<file path="config.mk">
export PLATFORM = ihp-sg13g2
export DESIGN_NAME = tlp_tx_arbiter
export DESIGN_NICKNAME = d
export VERILOG_FILES = /design/src/rtl/tlp_tx_arbiter.sv
export SDC_FILE = /design/constraint.sdc
export NUM_CORES = 1
export LEC_CHECK = 0
export ABC_AREA = 0
export BUFFER_PORTS_ARGS = -buffer_cell sg13g2_buf_2
export CORE_ASPECT_RATIO = 0.6
export CORE_MARGIN = 20
export CORE_UTILIZATION = 42
export CTS_CLUSTER_SIZE = 4
export DETAILED_ROUTE_END_ITERATION = 12
export PLACE_DENSITY = 0.95
export SYNTH_ARGS = -nofsm -noshare
export SYNTH_HDL_FRONTEND = slang
export SYNTH_SLANG_ARGS = --single-unit
</file>
<file path="constraint.sdc">
create_clock -name clk_in -period 1.6 [get_ports clk_in]
set_input_delay 0 -clock clk_in [delete_from_list [all_inputs] [get_ports clk_in]]
set_output_delay 0 -clock clk_in [all_outputs]
set_load 0.005 [all_outputs]
</file>
<file path="src/rtl/tlp_tx_arbiter.sv">
// Packet-level arbiter for the shared 64-bit FPGA->CPU TLP transmit stream.
// Whole TLPs are granted SOP..EOP; req0 can optionally preempt the round-robin group between packets.
module tlp_tx_arbiter #(
    parameter int NUM_REQ     = 3,
    parameter bit HIPRI_REQ0  = 1'b1,
    parameter int STALL_LIMIT = 255
) (
    input  logic                  clk_in,
    input  logic                  rstn_in,
    input  logic [NUM_REQ*64-1:0] req_data_in,
    input  logic [NUM_REQ-1:0]    req_valid_in,
    input  logic [NUM_REQ-1:0]    req_sop_in,
    input  logic [NUM_REQ-1:0]    req_eop_in,
    output logic [NUM_REQ-1:0]    req_ready_out,
    output logic [63:0]           tx_data_out,
    output logic                  tx_valid_out,
    output logic                  tx_sop_out,
    output logic                  tx_eop_out,
    input  logic                  tx_ready_in,
    output logic [NUM_REQ-1:0]    grant_out,
    output logic                  stall_out,
    output logic                  err_out,
    input  logic                  err_clr_in
);
    localparam int IW = $clog2(NUM_REQ);
    localparam int CW = $clog2(STALL_LIMIT + 1);
    localparam logic [IW-1:0] RR_RST = HIPRI_REQ0 ? IW'(1) : '0;

    typedef enum logic {IDLE, LOCKED} state_e;

    state_e             state_q, state_d;
    logic [IW-1:0]      owner_q, owner_d;
    logic [IW-1:0]      rr_q, rr_d;
    logic [NUM_REQ-1:0] grant_q, grant_d;
    logic [CW-1:0]      cnt_q, cnt_d, cnt_inc;
    logic               stall_q, stall_d, err_q, err_d;
    logic               mid_q, mid_d;

    logic [63:0]        dat [NUM_REQ];
    logic [NUM_REQ-1:0] cand;
    logic [IW-1:0]      win, jj;
    logic               found, own_vld, own_sop, own_eop, acc, err_set, stall_set;

    for (genvar g = 0; g < NUM_REQ; g++) begin : g_unpack
        assign dat[g] = req_data_in[64*g +: 64];
    end

    // Winner search: req0 preempts when prioritised, else scan upward from rr_q.
    always_comb begin
        cand  = req_valid_in & req_sop_in;
        win   = rr_q;
        found = 1'b0;
        jj    = '0;
        if (HIPRI_REQ0 && cand[0]) begin
            win   = '0;
            found = 1'b1;
        end else begin
            for (int k = 0; k < NUM_REQ; k++) begin
                jj = IW'((int'(rr_q) + k) % NUM_REQ);
                if (!found && cand[jj] && !(HIPRI_REQ0 && jj == '0)) begin
                    win   = jj;
                    found = 1'b1;
                end
            end
        end
    end

    always_comb begin
        own_vld = req_valid_in[owner_q];
        own_sop = req_sop_in[owner_q];
        own_eop = req_eop_in[owner_q];
        acc     = (state_q == LOCKED) && own_vld && tx_ready_in;
        cnt_inc = (cnt_q == CW'(STALL_LIMIT)) ? cnt_q : cnt_q + 1'b1;

        state_d       = state_q;
        owner_d       = owner_q;
        grant_d       = grant_q;
        rr_d          = rr_q;
        cnt_d         = '0;
        mid_d         = mid_q;
        err_set       = 1'b0;
        stall_set     = 1'b0;
        tx_data_out   = dat[owner_q];
        tx_valid_out  = 1'b0;
        tx_sop_out    = 1'b0;
        tx_eop_out    = 1'b0;
        req_ready_out = '0;

        case (state_q)
            IDLE: begin
                mid_d = 1'b0;
                // A mid-packet beat with no owner is never accepted, only flagged.
                if (|(req_valid_in & ~req_sop_in)) err_set = 1'b1;
                if (found) begin
                    state_d = LOCKED;
                    owner_d = win;
                    grant_d = NUM_REQ'(1) << win;
                end
            end
            LOCKED: begin
                tx_valid_out  = own_vld;
                tx_sop_out    = own_sop;
                tx_eop_out    = own_eop;
                req_ready_out = tx_ready_in ? grant_q : '0;
                if (own_vld && own_sop && mid_q) err_set = 1'b1;
                if (acc) mid_d = 1'b1;
                if (!own_vld) begin
                    cnt_d = cnt_inc;
                    if (cnt_inc == CW'(STALL_LIMIT)) stall_set = 1'b1;
                end
                if (acc && own_eop) begin
                    state_d = IDLE;
                    grant_d = '0;
                    mid_d   = 1'b0;
                    if (HIPRI_REQ0 && owner_q == '0)
                        rr_d = rr_q;
                    else if (owner_q == IW'(NUM_REQ - 1))
                        rr_d = RR_RST;
                    else
                        rr_d = owner_q + 1'b1;
                end
            end
            default: state_d = IDLE;
        endcase

        err_d   = err_clr_in ? 1'b0 : (err_q | err_set);
        stall_d = err_clr_in ? 1'b0 : (stall_q | stall_set);
    end

    always_ff @(posedge clk_in or negedge rstn_in) begin
        if (!rstn_in) begin
            state_q <= IDLE;
            owner_q <= '0;
            grant_q <= '0;
            rr_q    <= RR_RST;
            cnt_q   <= '0;
            stall_q <= 1'b0;
            err_q   <= 1'b0;
            mid_q   <= 1'b0;
        end else begin
            state_q <= state_d;
            owner_q <= owner_d;
            grant_q <= grant_d;
            rr_q    <= rr_d;
            cnt_q   <= cnt_d;
            stall_q <= stall_d;
            err_q   <= err_d;
            mid_q   <= mid_d;
        end
    end

    assign grant_out = grant_q;
    assign stall_out = stall_q;
    assign err_out   = err_q;

endmodule

</file>
# Yosys cells after proc, flatten, opt, wreduce, memory -nomap -nowiden
# Cells that the tools add are included.
[word_totals]
reg_bits = 19
in_bits = 205
output_inout_bits = 75
elab_cells = 109
[op_classes]
add_sub_neg = 4
div_mod_pow = 3
magnitude_cmp = 5
n_eq_ne = 6
shift = 1
mux = 51
bitwise = 8
reduce_logical = 23
[ops]
columns = ["op", "count"]
rows = [
  ["$bmux 64 s2", 1],
  ["$mux 64", 2],
  ["$mod 32x3->32 const B", 2],
  ["$mod 3x3->32 const B", 1],
  ["$mux 1", 26],
  ["$mux 8", 3],
  ["$eq 8x8->1 const B", 2],
  ["$bmux 1 s2", 6],
  ["$lt 2x3->1 const B", 4],
  ["$mux 3", 4],
  ["$logic_and 1x1->1", 10],
  ["$mux 2", 5],
  ["$add 8x1->8 const B", 1],
  ["$logic_not 2->1", 4],
  ["$and 3x3->3", 2],
  ["$pmux 1 s2", 3],
  ["$pmux 3 s2", 1],
  ["$logic_not 1->1", 5],
  ["$reduce_and 2->1", 2],
  ["$add 2x1->3 const B", 1],
  ["$add 2x2->3 const B", 1],
  ["$ge 3x3->1 const B", 1],
  ["$ne 3x1->1 const B", 1],
  ["$not 2->3", 1],
  ["10 further kinds", 12],
]

# Longest topological paths before layout
# Gate-level depths: netlist of the first run.
[depth]
word_depth = 19
mapped_depth = 6
mapped_depth_nobuf = 4

# Worst setup path before layout of the first run
# Ideal clock, no wire load.
[synth_path]
path_kind = "register to register"
start = "reg owner_q[0]"
end = "reg cnt_q[5]"
setup_ns = 0.126
arrival_ns = 0.875
slack_ns = 0.598
path_stages_with_launch = 6
path_buffers = 1
period_less_slack_ns = 1.002
path_cell_list = "dfrbpq_1 buf_8 mux2_1 a22oi_1 nand2_2 nor3_2"
[synth_via]
elab_chain_len = 4
[synth_lines]
columns = ["item", "line_no", "text"]
rows = [
  ["start: declaration", "32", "logic [IW-1:0] owner_q, owner_d;"],
  ["start signal: assignment", "142", "owner_q <= owner_d;"],
  ["$bmux 1 s2", "69", "own_vld = req_valid_in[owner_q];"],
  ["$mux 1 (not written as such)", "69", ""],
  ["$mux 8", "107", "if (!own_vld) begin"],
  ["$mux 8", "89", "case (state_q)"],
  ["net cnt_d[5]", "35", "logic [CW-1:0] cnt_q, cnt_d, cnt_inc;"],
  ["end signal: assignment", "145", "cnt_q <= cnt_d;"],
  ["end: declaration", "35", ""],
]
# The timed path passes the listed nets, and every way through them passes these cells. The select of a mux whose other input is x is not followed.
# A chain may end at the register's enable or synchronous reset.

# Worst setup path in the final report of the first run
[layout_path]
start = "reg owner_q[0]"
end = "out tx_data_out[46]"
[layout_via]
elab_chain_len = 4
[layout_lines]
columns = ["item", "line_no", "text"]
rows = [
  ["$not 2->3 (not written as such)", "83", "tx_data_out = dat[owner_q];"],
  ["$bmux 64 s2", "83", ""],
  ["$mux 64 (not written as such) (2 in a row)", "83", ""],
  ["end: declaration", "15", "output logic [63:0] tx_data_out,"],
]
# Every way passes these cells. The select of a mux whose other input is x is not followed.

==> run metrics, run 1 <==
Setup TNS=0 ns; Via-to-Cell Ratio=between 5 and 6; worst slew pin tran=0.282 ns; Rows=19; R2R Path Start=owner_q[1]; Top Ports=280; Metal3 wire length=9290 um; Fin Hold WS=between 0.02 and 0.025 ns; Pins Over Slew Limit=0; Antenna Nets Post-Route=0; leak pwr=around 200 nW; maximum vdd drop=roughly 8.5 mV; Die ar.=20100 sq um; Hold Vio Cnt, Final=0; TritonCTS Buffers=5; Area Growth Syn to Fin=64.7%; H-tree Lvls=2; Placed Area=6910 sq um; Mapped Cells=between 300 and 400; post-synth top area cell=dfrbpq_1; post-layout min period=between 1 and 1.5 ns; Worst-Skew Late Latency=about 0.19 ns; CP required=~1.6 ns; share of cells above drive strength 1=about two fifths; # Post-CTS Setup Buffers=0; Final Skew=0.00489 ns; pins over their fanout limit=0; total track usage=12.7%; setup violators final=0; Avg WL per Cell=28.4 um; synth unique cells=26; # clock sinks=19; Die Y-Extent=between 100 and 150 um; Critical Setup Path Class=register to output pin; Synth top area share=21.8%; clock root cell=buf_4; Worst EP arrival=about 1.4 ns; Syn. warnings=1; router iterations before antenna repair=4; Synth Flop Type=dfrbpq_1; worst hold path startpoint=req_valid_in[0]; I/O Buffers=279; Hold Crit Class=input pin to register; Reg clk slew, reported paths=approximately 0.040 ns; post-synthesis sequential area ratio=between 20% and 30%; Layout Utilization=75.5%; Critical Path Start Type=register; top-count cell post-synth=a21oi_1; TritonCTS clock tree=built; synthesized flop and latch total=19; WL final=between 15000 and 20000 um; Iter 0 DRT Violations=211; first-pass GRT wire length=around 28000 um; RePlAce Congestion=0.651; Metal4 WL post-DR=~1200 um; tapcell count=0; Synth Area per Inst=between 10 and 15 sq um; ranking of synthesized cells by area=dfrbpq_1 (22%), a21oi_1 (16%), and2_1 (14%); CP Capture Type=output pin; Metal2 WL=slightly above 9000 um; final instance area=~7000 sq um; final net count=between 900 and 1k; DP HPWL=approximately 18000 um; post-synthesis cell area=between 4000 and 5000 sq um; largest net degree at the start of global routing=9; Vias=just under 4k; status=finished, final reports clean; fin crit share=88.1%; vias in the first global route=~3.8k; core region area=between 9000 and 10000 sq um; Overall Power=~0.0039 W; grt ovf=0; # DRC=0; most frequent cells after synthesis=a21oi_1 (77), nand2_1 (75), and2_1 (68), o21ai_1 (68), buf_1 (27); syn nets=600; PD cells=560 nW/um^2; Initial Util=45.8%; chip width=about 170 um; worst-path fanout max=8; antenna violations before repair=0; FMAX=a little over 0.7 GHz; n_diodes=0; Clock Path Buffers=2; Fill cells=~470; launch point of the worst path=owner_q[0]; slew margin rel.=about nine tenths; RSZ-0062 raised after global routing=no; max_cap viols=0
[metrics by stage]
stage	instances	setup WS, ns
6_report	700	0.190
5_1_grt	700	0.0182
4_1_cts	700	0.129
3_5_place_dp	692	0.354
3_3_place_gp	692	0.437
2_1_floorplan	395	0.598
[cell families after synthesis]
kind of cell | Yosys count | share of synthesized area [%]
multiplexers | 4 | 1.70
flip-flops | 19 | 21.8
XOR/XNOR | 3 | 1.02
AO/OA/AOI/OAI | 153 | 33.0
buffers and inverters | 38 | 6.59
AND/OR/NAND/NOR | 178 | 35.9
[state kept, by name, indices dropped and copies added, names as in the netlist]
name,count
grant_out,3
rr_q,2
err_out,1
state_q,1
cnt_q,8
stall_out,1
mid_q,1
owner_q,2
[path summary, 6_finish.rpt]
check | endpoint | slack, ns | cells past startpoint
min in group asynchronous | owner_q[0] | 0.03 | 1
worst min-delay path | grant_out[0] | 0.02 | 3
max in group asynchronous | grant_out[0] | 1.26 | 2
worst min register to register | stall_out | 0.29 | 2
worst max-delay path | tx_data_out[46] | 0.19 | 8
worst max register to register | cnt_q[1] | 0.45 | 5
[placed cells by master, fill, tap and decap left out, types with 4 or more instances in the layout]
| master | netlist | routed |
|---|---|---|
| a22oi_1 | 6 | 6 |
| a21oi_1 | 77 | 77 |
| inv_1 | 8 | 9 |
| nand2_1 | 75 | 75 |
| buf_1 | 27 | 45 |
| nor2_1 | 6 | 6 |
| dfrbpq_1 | 19 | 18 |
| and2_1 | 68 | 68 |
| buf_2 | 2 | 282 |
| mux2_1 | 4 | 4 |
| nand3_1 | 8 | 8 |
| o21ai_1 | 68 | 68 |
| buf_4 | 0 | 5 |
[metal layers]
layer | part of all wire (%) | global-route usage (%)
Metal3 | 47 | 20.6
Metal5 | 0.22 | 0.0886
Metal2 | 47 | 31.4
Metal4 | 6.2 | 0.137
[layout make-up]
class                   instances  area [sq um]  share of cell area (%)
inverters                       8          43.5                   0.620
clock inverters                 1          5.44                  0.0775
flip-flops and latches         19           933                    13.3
repair buffers                329          2920                    41.5
clock buffers                   5          72.6                    1.03
multi-input cells             338          3050                    43.5
[power breakdown]
group	internal (W)	switching, W
logic	0.00128	0.00153
clock network	0.000117	0.000109
registers	0.000820	0.0000770
[worst max-delay path, cell delays in order, from the launching register on]
cell	delay [ns]
dfrbpq_2	0.24
buf_1	0.15
buf_1	0.16
buf_2	0.14
buf_1	0.16
and2_1	0.12
a21oi_1	0.03
o21ai_1	0.11
buf_2	0.11
[repair_timing]
action,CTS,global route
hold endpoints to repair,3,0
hold buffers,2,0
gates resized for setup,0,1
setup endpoints to repair,0,6
Note: power is estimated with default switching activity, not from simulation.
==> run 2: changes to the inputs <==
- RECOVER_POWER: unset -> 25
==> run 2 against run 1 <==
  * Clock power hardly changed
  * Cell count did not move
  * Hold slack improved by 0.0027 ns
  * Via count fell by 0.20%
  * Power decreased by 0.11%
  * Utilization shrank 0.16 points
  * Flip-flop and latch count is the same
  * Worst setup slack improved by 0.0053 ns
  * Sequential share of layout area hardly changed
  * Sequential power hardly changed
  * Die area unchanged
==> run metrics, run 2 (synthesis gave the netlist of run 1 again) <==
Via-to-Cell Ratio=5.65 (-0.20%); FF-to-FF path depth=5 (unchanged); chip width=170 um (unchanged); I/O Buffers=279 (unchanged); # clock sinks=19 (unchanged); Setup TNS=0 ns (unchanged); status=finished, final reports clean; DP HPWL=17800 um (unchanged); Crit Reg-Reg Endpoint=cnt_q[1]; pins over their fanout limit=0 (unchanged); core region area=9310 sq um (unchanged); critical path buffer and inverter count=5 (unchanged); total track usage=12.7% (unchanged); Layout Cells excl Fill=700 (unchanged); worst-path fanout max=8 (unchanged); Hold Vio Cnt, Final=0 (unchanged); Initial Util=45.8% (unchanged); Critical Setup Path Class=register to output pin; crit-path most repeated cell=buf_1; Pins Over Slew Limit=0 (unchanged); Metal3 global-route usage=20.6% (unchanged); PD cells=560 nW/um^2 (about the same); router iterations before antenna repair=4 (unchanged); commonest non-fill, non-tap cell in the layout=buf_2; Iter 0 DRT Violations=187 (-11%); Most flops, register=cnt_q; Vias=3956 (-0.20%); worst slew pin tran=0.284 ns (+0.00179 ns); # DRC=0 (unchanged); R2R Path Start=owner_q[1]; Worst Hold Path Cells=3 (unchanged); Overall Power=0.00393 W (-0.11%); share of cells above drive strength 1=40.7% (-1.1 points); Final Skew=0.00483 ns (-0.0000579 ns); Die Y-Extent=118 um (unchanged); leak pwr=194 nW (-0.34%); FMAX=0.712 GHz (+0.38%); busiest grt layer=Metal2; fin crit share=87.8% (-0.33 points); Clock Path Buffers=2 (unchanged); post-layout min period=1.40 ns (-0.00531 ns); Critical Path Start Type=register; vias in the first global route=3752 (unchanged); CP Capture Type=output pin; H-tree Lvls=2 (unchanged); RSZ-0062 raised after global routing=no; CP Cell Sequence=buf_1 > buf_1 > buf_2 > buf_1 > and2_1 > a21oi_1 > o21ai_1 > buf_2; WL final=19900 um (about the same); Avg WL per Cell=28.4 um (about the same); register-to-register setup slack=0.44 ns (about the same); Die ar.=20100 sq um (unchanged); Hold Path Sink=grant_out[0]; first-pass GRT wire length=28400 um (unchanged); clock root cell=buf_4; Metal4 Resource Use GR=0.137% (unchanged); Antenna Nets Post-Route=0 (unchanged); RePlAce Congestion=0.651 (unchanged); max reg flops=8 (unchanged); slew margin rel.=88.7% (about the same); Global Route Metal2 Usage=31.4% (unchanged); largest net degree at the start of global routing=9 (unchanged); dpl cells=692 (unchanged); TritonCTS Buffers=5 (unchanged); TritonCTS clock tree=built; CP required=1.60 ns (about the same); setup violators final=0 (unchanged); Layout Utilization=75.3% (-0.16 points); max_cap viols=0 (unchanged); Reg clk slew, reported paths=0.04 ns (about the same); Fin Hold WS=0.0227 ns (+0.00275 ns); Top Ports=280 (unchanged); antenna violations before repair=0 (unchanged); CP top delay family=buffers and inverters; CP max stage delay=0.23 ns (about the same); worst hold path startpoint=req_valid_in[0]; Worst EP arrival=1.40 ns (about the same); Rows=19 (unchanged); n_diodes=0 (unchanged); final net count=906 (unchanged); slowest stage cell, crit path=dfrbpq_2; Area Growth Syn to Fin=64.4%; grt ovf=0 (unchanged); tapcell count=0 (unchanged); most frequent cells in the layout=buf_2 (274), a21oi_1 (77), nand2_1 (75); maximum vdd drop=8.51 mV (about the same); Worst-Skew Late Latency=0.19 ns (about the same); Hold Crit Class=input pin to register
run 2: changes by cell type in the layout (fill, tap and decap cells not counted):
cell / delta
buf_1: +8
buf_2: -8
run 2: layout make-up:
| class | instances | area, sq um |
|---|---|---|
| multi-input cells | 338 | 3050 |
| repair buffers | 329 | 2900 |
| fillers | 479 | 2300 |
| flip-flops and latches | 19 | 933 |
| clock buffers | 5 | 72.6 |
| inverters | 8 | 43.5 |
| clock inverters | 1 | 5.44 |
run 2: per-stage QoR:
step / instance area, sq um / setup WS (ns)
finish: 7010 / 0.196
global route: 7010 / 0.0182
CTS: 7020 / 0.129
detailed placement: 6910 / 0.354
global placement: 6910 / 0.437
floorplan: 4270 / 0.598
run 2: per-layer routing:
layer	routed length [um]	share of wire (%)
Metal4	942	4.7
Metal5	79	0.40
Metal2	9590	48
Metal3	9270	47
run 2: repair_timing:
item | CTS | global route
endpoints found under the hold margin | 3 | 0
hold buffers | 2 | 0
gates resized for setup | 0 | 1
endpoints found under the setup margin | 0 | 6
setup buffers | 0 | 0
run 2: worst max path at each step:
stage,from,end,slack (ns),depth (start not counted)
4_1_cts,owner_q[0],tx_data_out[46],0.13,8
5_1_grt,owner_q[0],tx_data_out[46],0.02,8
6_report,owner_q[0],tx_data_out[46],0.20,8
3_3_place_gp,owner_q[0],tx_data_out[43],0.44,8
2_1_floorplan,owner_q[0],cnt_q[5],0.60,5
3_5_place_dp,owner_q[0],tx_data_out[46],0.35,8
run 2: power by group:
| group | switching, W | total (W) | internal [W] |
|---|---|---|---|
| Clock | 0.000108 | 0.000224 | 0.000117 |
| Combinational | 0.00154 | 0.00281 | 0.00127 |
| Sequential | 0.0000764 | 0.000896 | 0.000820 |
run 2: worst reg2reg max path, stage delays in order (launching register included):
cell and delay (ns):
dfrbpq_1 0.19, buf_1 0.14, inv_1 0.10, a22oi_1 0.25, nand2_2 0.22, a21oi_1 0.12
==> run 3: changes to the inputs <==
- MAX_ROUTING_LAYER: unset -> Metal4
- SLEW_MARGIN: unset -> 20
==> run 3 against run 2 <==
  * Hold slack lost 0.0018 ns
  * Sequential power is essentially flat
  * Final area is the same
  * Wire length grew 0.26%
  * Register-to-register slack is essentially flat
  * First-iteration DRC count grew 10%
  * Largest power group unchanged
==> run metrics, run 3 (synthesis gave the netlist of run 1 again) <==
maximum vdd drop=8.47 mV (-0.48%); clock root cell=buf_4; FF-to-FF path depth=5 (unchanged); Iter 0 DRT Violations=206 (+10%); Worst Hold Path Cells=3 (unchanged); core region area=9310 sq um (unchanged); post-layout min period=1.41 ns (+0.00588 ns); WL final=19900 um (+0.26%); Avg WL per Cell=28.5 um (+0.26%); crit-path most repeated cell=buf_1; tapcell count=0 (unchanged); worst-path fanout max=8 (unchanged); critical path buffer and inverter count=5 (unchanged); n_diodes=0 (unchanged); status=finished, final reports clean; vias in the first global route=3781 (+0.77%); Critical Setup Path Class=register to output pin; CP Cell Sequence=buf_1 > buf_1 > buf_2 > buf_1 > and2_1 > a21oi_1 > o21ai_1 > buf_2; first-pass GRT wire length=28400 um (+0.13%); H-tree Lvls=2 (unchanged); TritonCTS Buffers=5 (unchanged); total track usage=17.7% (+5.0 points); most frequent cells in the layout=buf_2 (274), a21oi_1 (77), nand2_1 (75); # clock sinks=19 (unchanged); Initial Util=45.8% (unchanged); worst slew pin tran=0.287 ns (+0.00321 ns); RSZ-0062 raised after global routing=no; # DRC=0 (unchanged); Hold Crit Class=input pin to register; Hold Vio Cnt, Final=0 (unchanged); Rows=19 (unchanged); Setup TNS=0 ns (unchanged); Worst-Skew Late Latency=0.19 ns (about the same); DP HPWL=17800 um (unchanged); Die ar.=20100 sq um (unchanged); Reg clk slew, reported paths=0.04 ns (about the same); Top Ports=280 (unchanged); setup violators final=0 (unchanged); CP top delay family=buffers and inverters; max reg flops=8 (unchanged); Worst EP arrival=1.41 ns (about the same); leak pwr=194 nW (unchanged); Die Y-Extent=118 um (unchanged); Crit path depth=8 (unchanged); chip width=170 um (unchanged); Area Growth Syn to Fin=64.4% (unchanged); I/O Buffers=279 (unchanged); pins over their fanout limit=0 (unchanged); Final Skew=0.00449 ns (-0.000340 ns); Overall Power=0.00392 W (-0.13%); Layout Utilization=75.3% (unchanged); Via-to-Cell Ratio=5.61 (-0.66%); RePlAce Congestion=0.821 (+26%); TritonCTS clock tree=built; commonest non-fill, non-tap cell in the layout=buf_2; FMAX=0.709 GHz (-0.42%); Most flops, register=cnt_q; antenna violations before repair=0 (unchanged); final net count=906 (unchanged); PD cells=559 nW/um^2 (-0.13%); CP max stage delay=0.24 ns (about the same); fin crit share=88.1% (+0.37 points); largest net degree at the start of global routing=9 (unchanged); Antenna Nets Post-Route=0 (unchanged); CP Capture Type=output pin; Clock Path Buffers=2 (unchanged); share of cells above drive strength 1=40.7% (unchanged); slowest stage cell, crit path=dfrbpq_2; Critical Path Start Type=register; Vias=3930 (-0.66%); slew margin rel.=88.6% (-0.13 points); grt ovf=0 (unchanged); router iterations before antenna repair=4 (unchanged); CP required=1.60 ns (about the same); max_cap viols=0 (unchanged); Pins Over Slew Limit=0 (unchanged)
run 3: per-layer routing:
| layer | vias to the layer above | wire, um | global-route usage (%) |
|---|---|---|---|
| Metal4 | 0 | 989 | 0.137 |
| Metal2 | 1798 | 9550 | 31.3 |
| Metal3 | 160 | 9390 | 20.6 |
| Metal1 | 1972 | - | - |
| Metal5 | - | 0 | - |
run 3: final timing paths:
check	from	endpoint	slack [ns]
worst min register to register	stall_out	stall_out	0.29
worst max-delay path	owner_q[0]	tx_data_out[46]	0.19
worst min-delay path	req_valid_in[0]	grant_out[0]	0.02
worst max register to register	owner_q[1]	cnt_q[1]	0.45
min in group asynchronous	rstn_in	owner_q[0]	0.10
max in group asynchronous	rstn_in	grant_out[0]	1.19
run 3: stage by stage:
stage               std cells  hold slack (ns)  setup slack, ns  instance area, sq um
finish                    700           0.0209            0.190                  7010
global route              700           0.0223           0.0182                  7010
CTS                       700           0.0127            0.129                  7020
detailed placement        692            0.122            0.354                  6910
global placement          692            0.121            0.437                  6910
floorplan                 395           0.0527            0.598                  4270
run 3: final cells by class:
class,instances,area [sq um]
multi-input cells,338,3050
flip-flops and latches,19,933
repair buffers,329,2900
fillers,479,2300
clock inverters,1,5.44
inverters,8,43.5
clock buffers,5,72.6
run 3: report_power, final:
group          internal (W)  switching (W)
logic               0.00127        0.00153
registers          0.000820      0.0000789
clock network      0.000117       0.000111
run 3: worst reg2reg max path: cells and delay by family, from the launching register on:
kind            cells  stage delay (ns)
simple gates        1             0.22
buf+inv             2             0.25
flops               1             0.19
compound gates      2             0.36
run 3: repair_timing:
action,CTS,global route
setup endpoints to repair,0,6
hold endpoints to repair,3,0
hold buffers,2,0
setup buffers,0,0
resized for setup,0,1
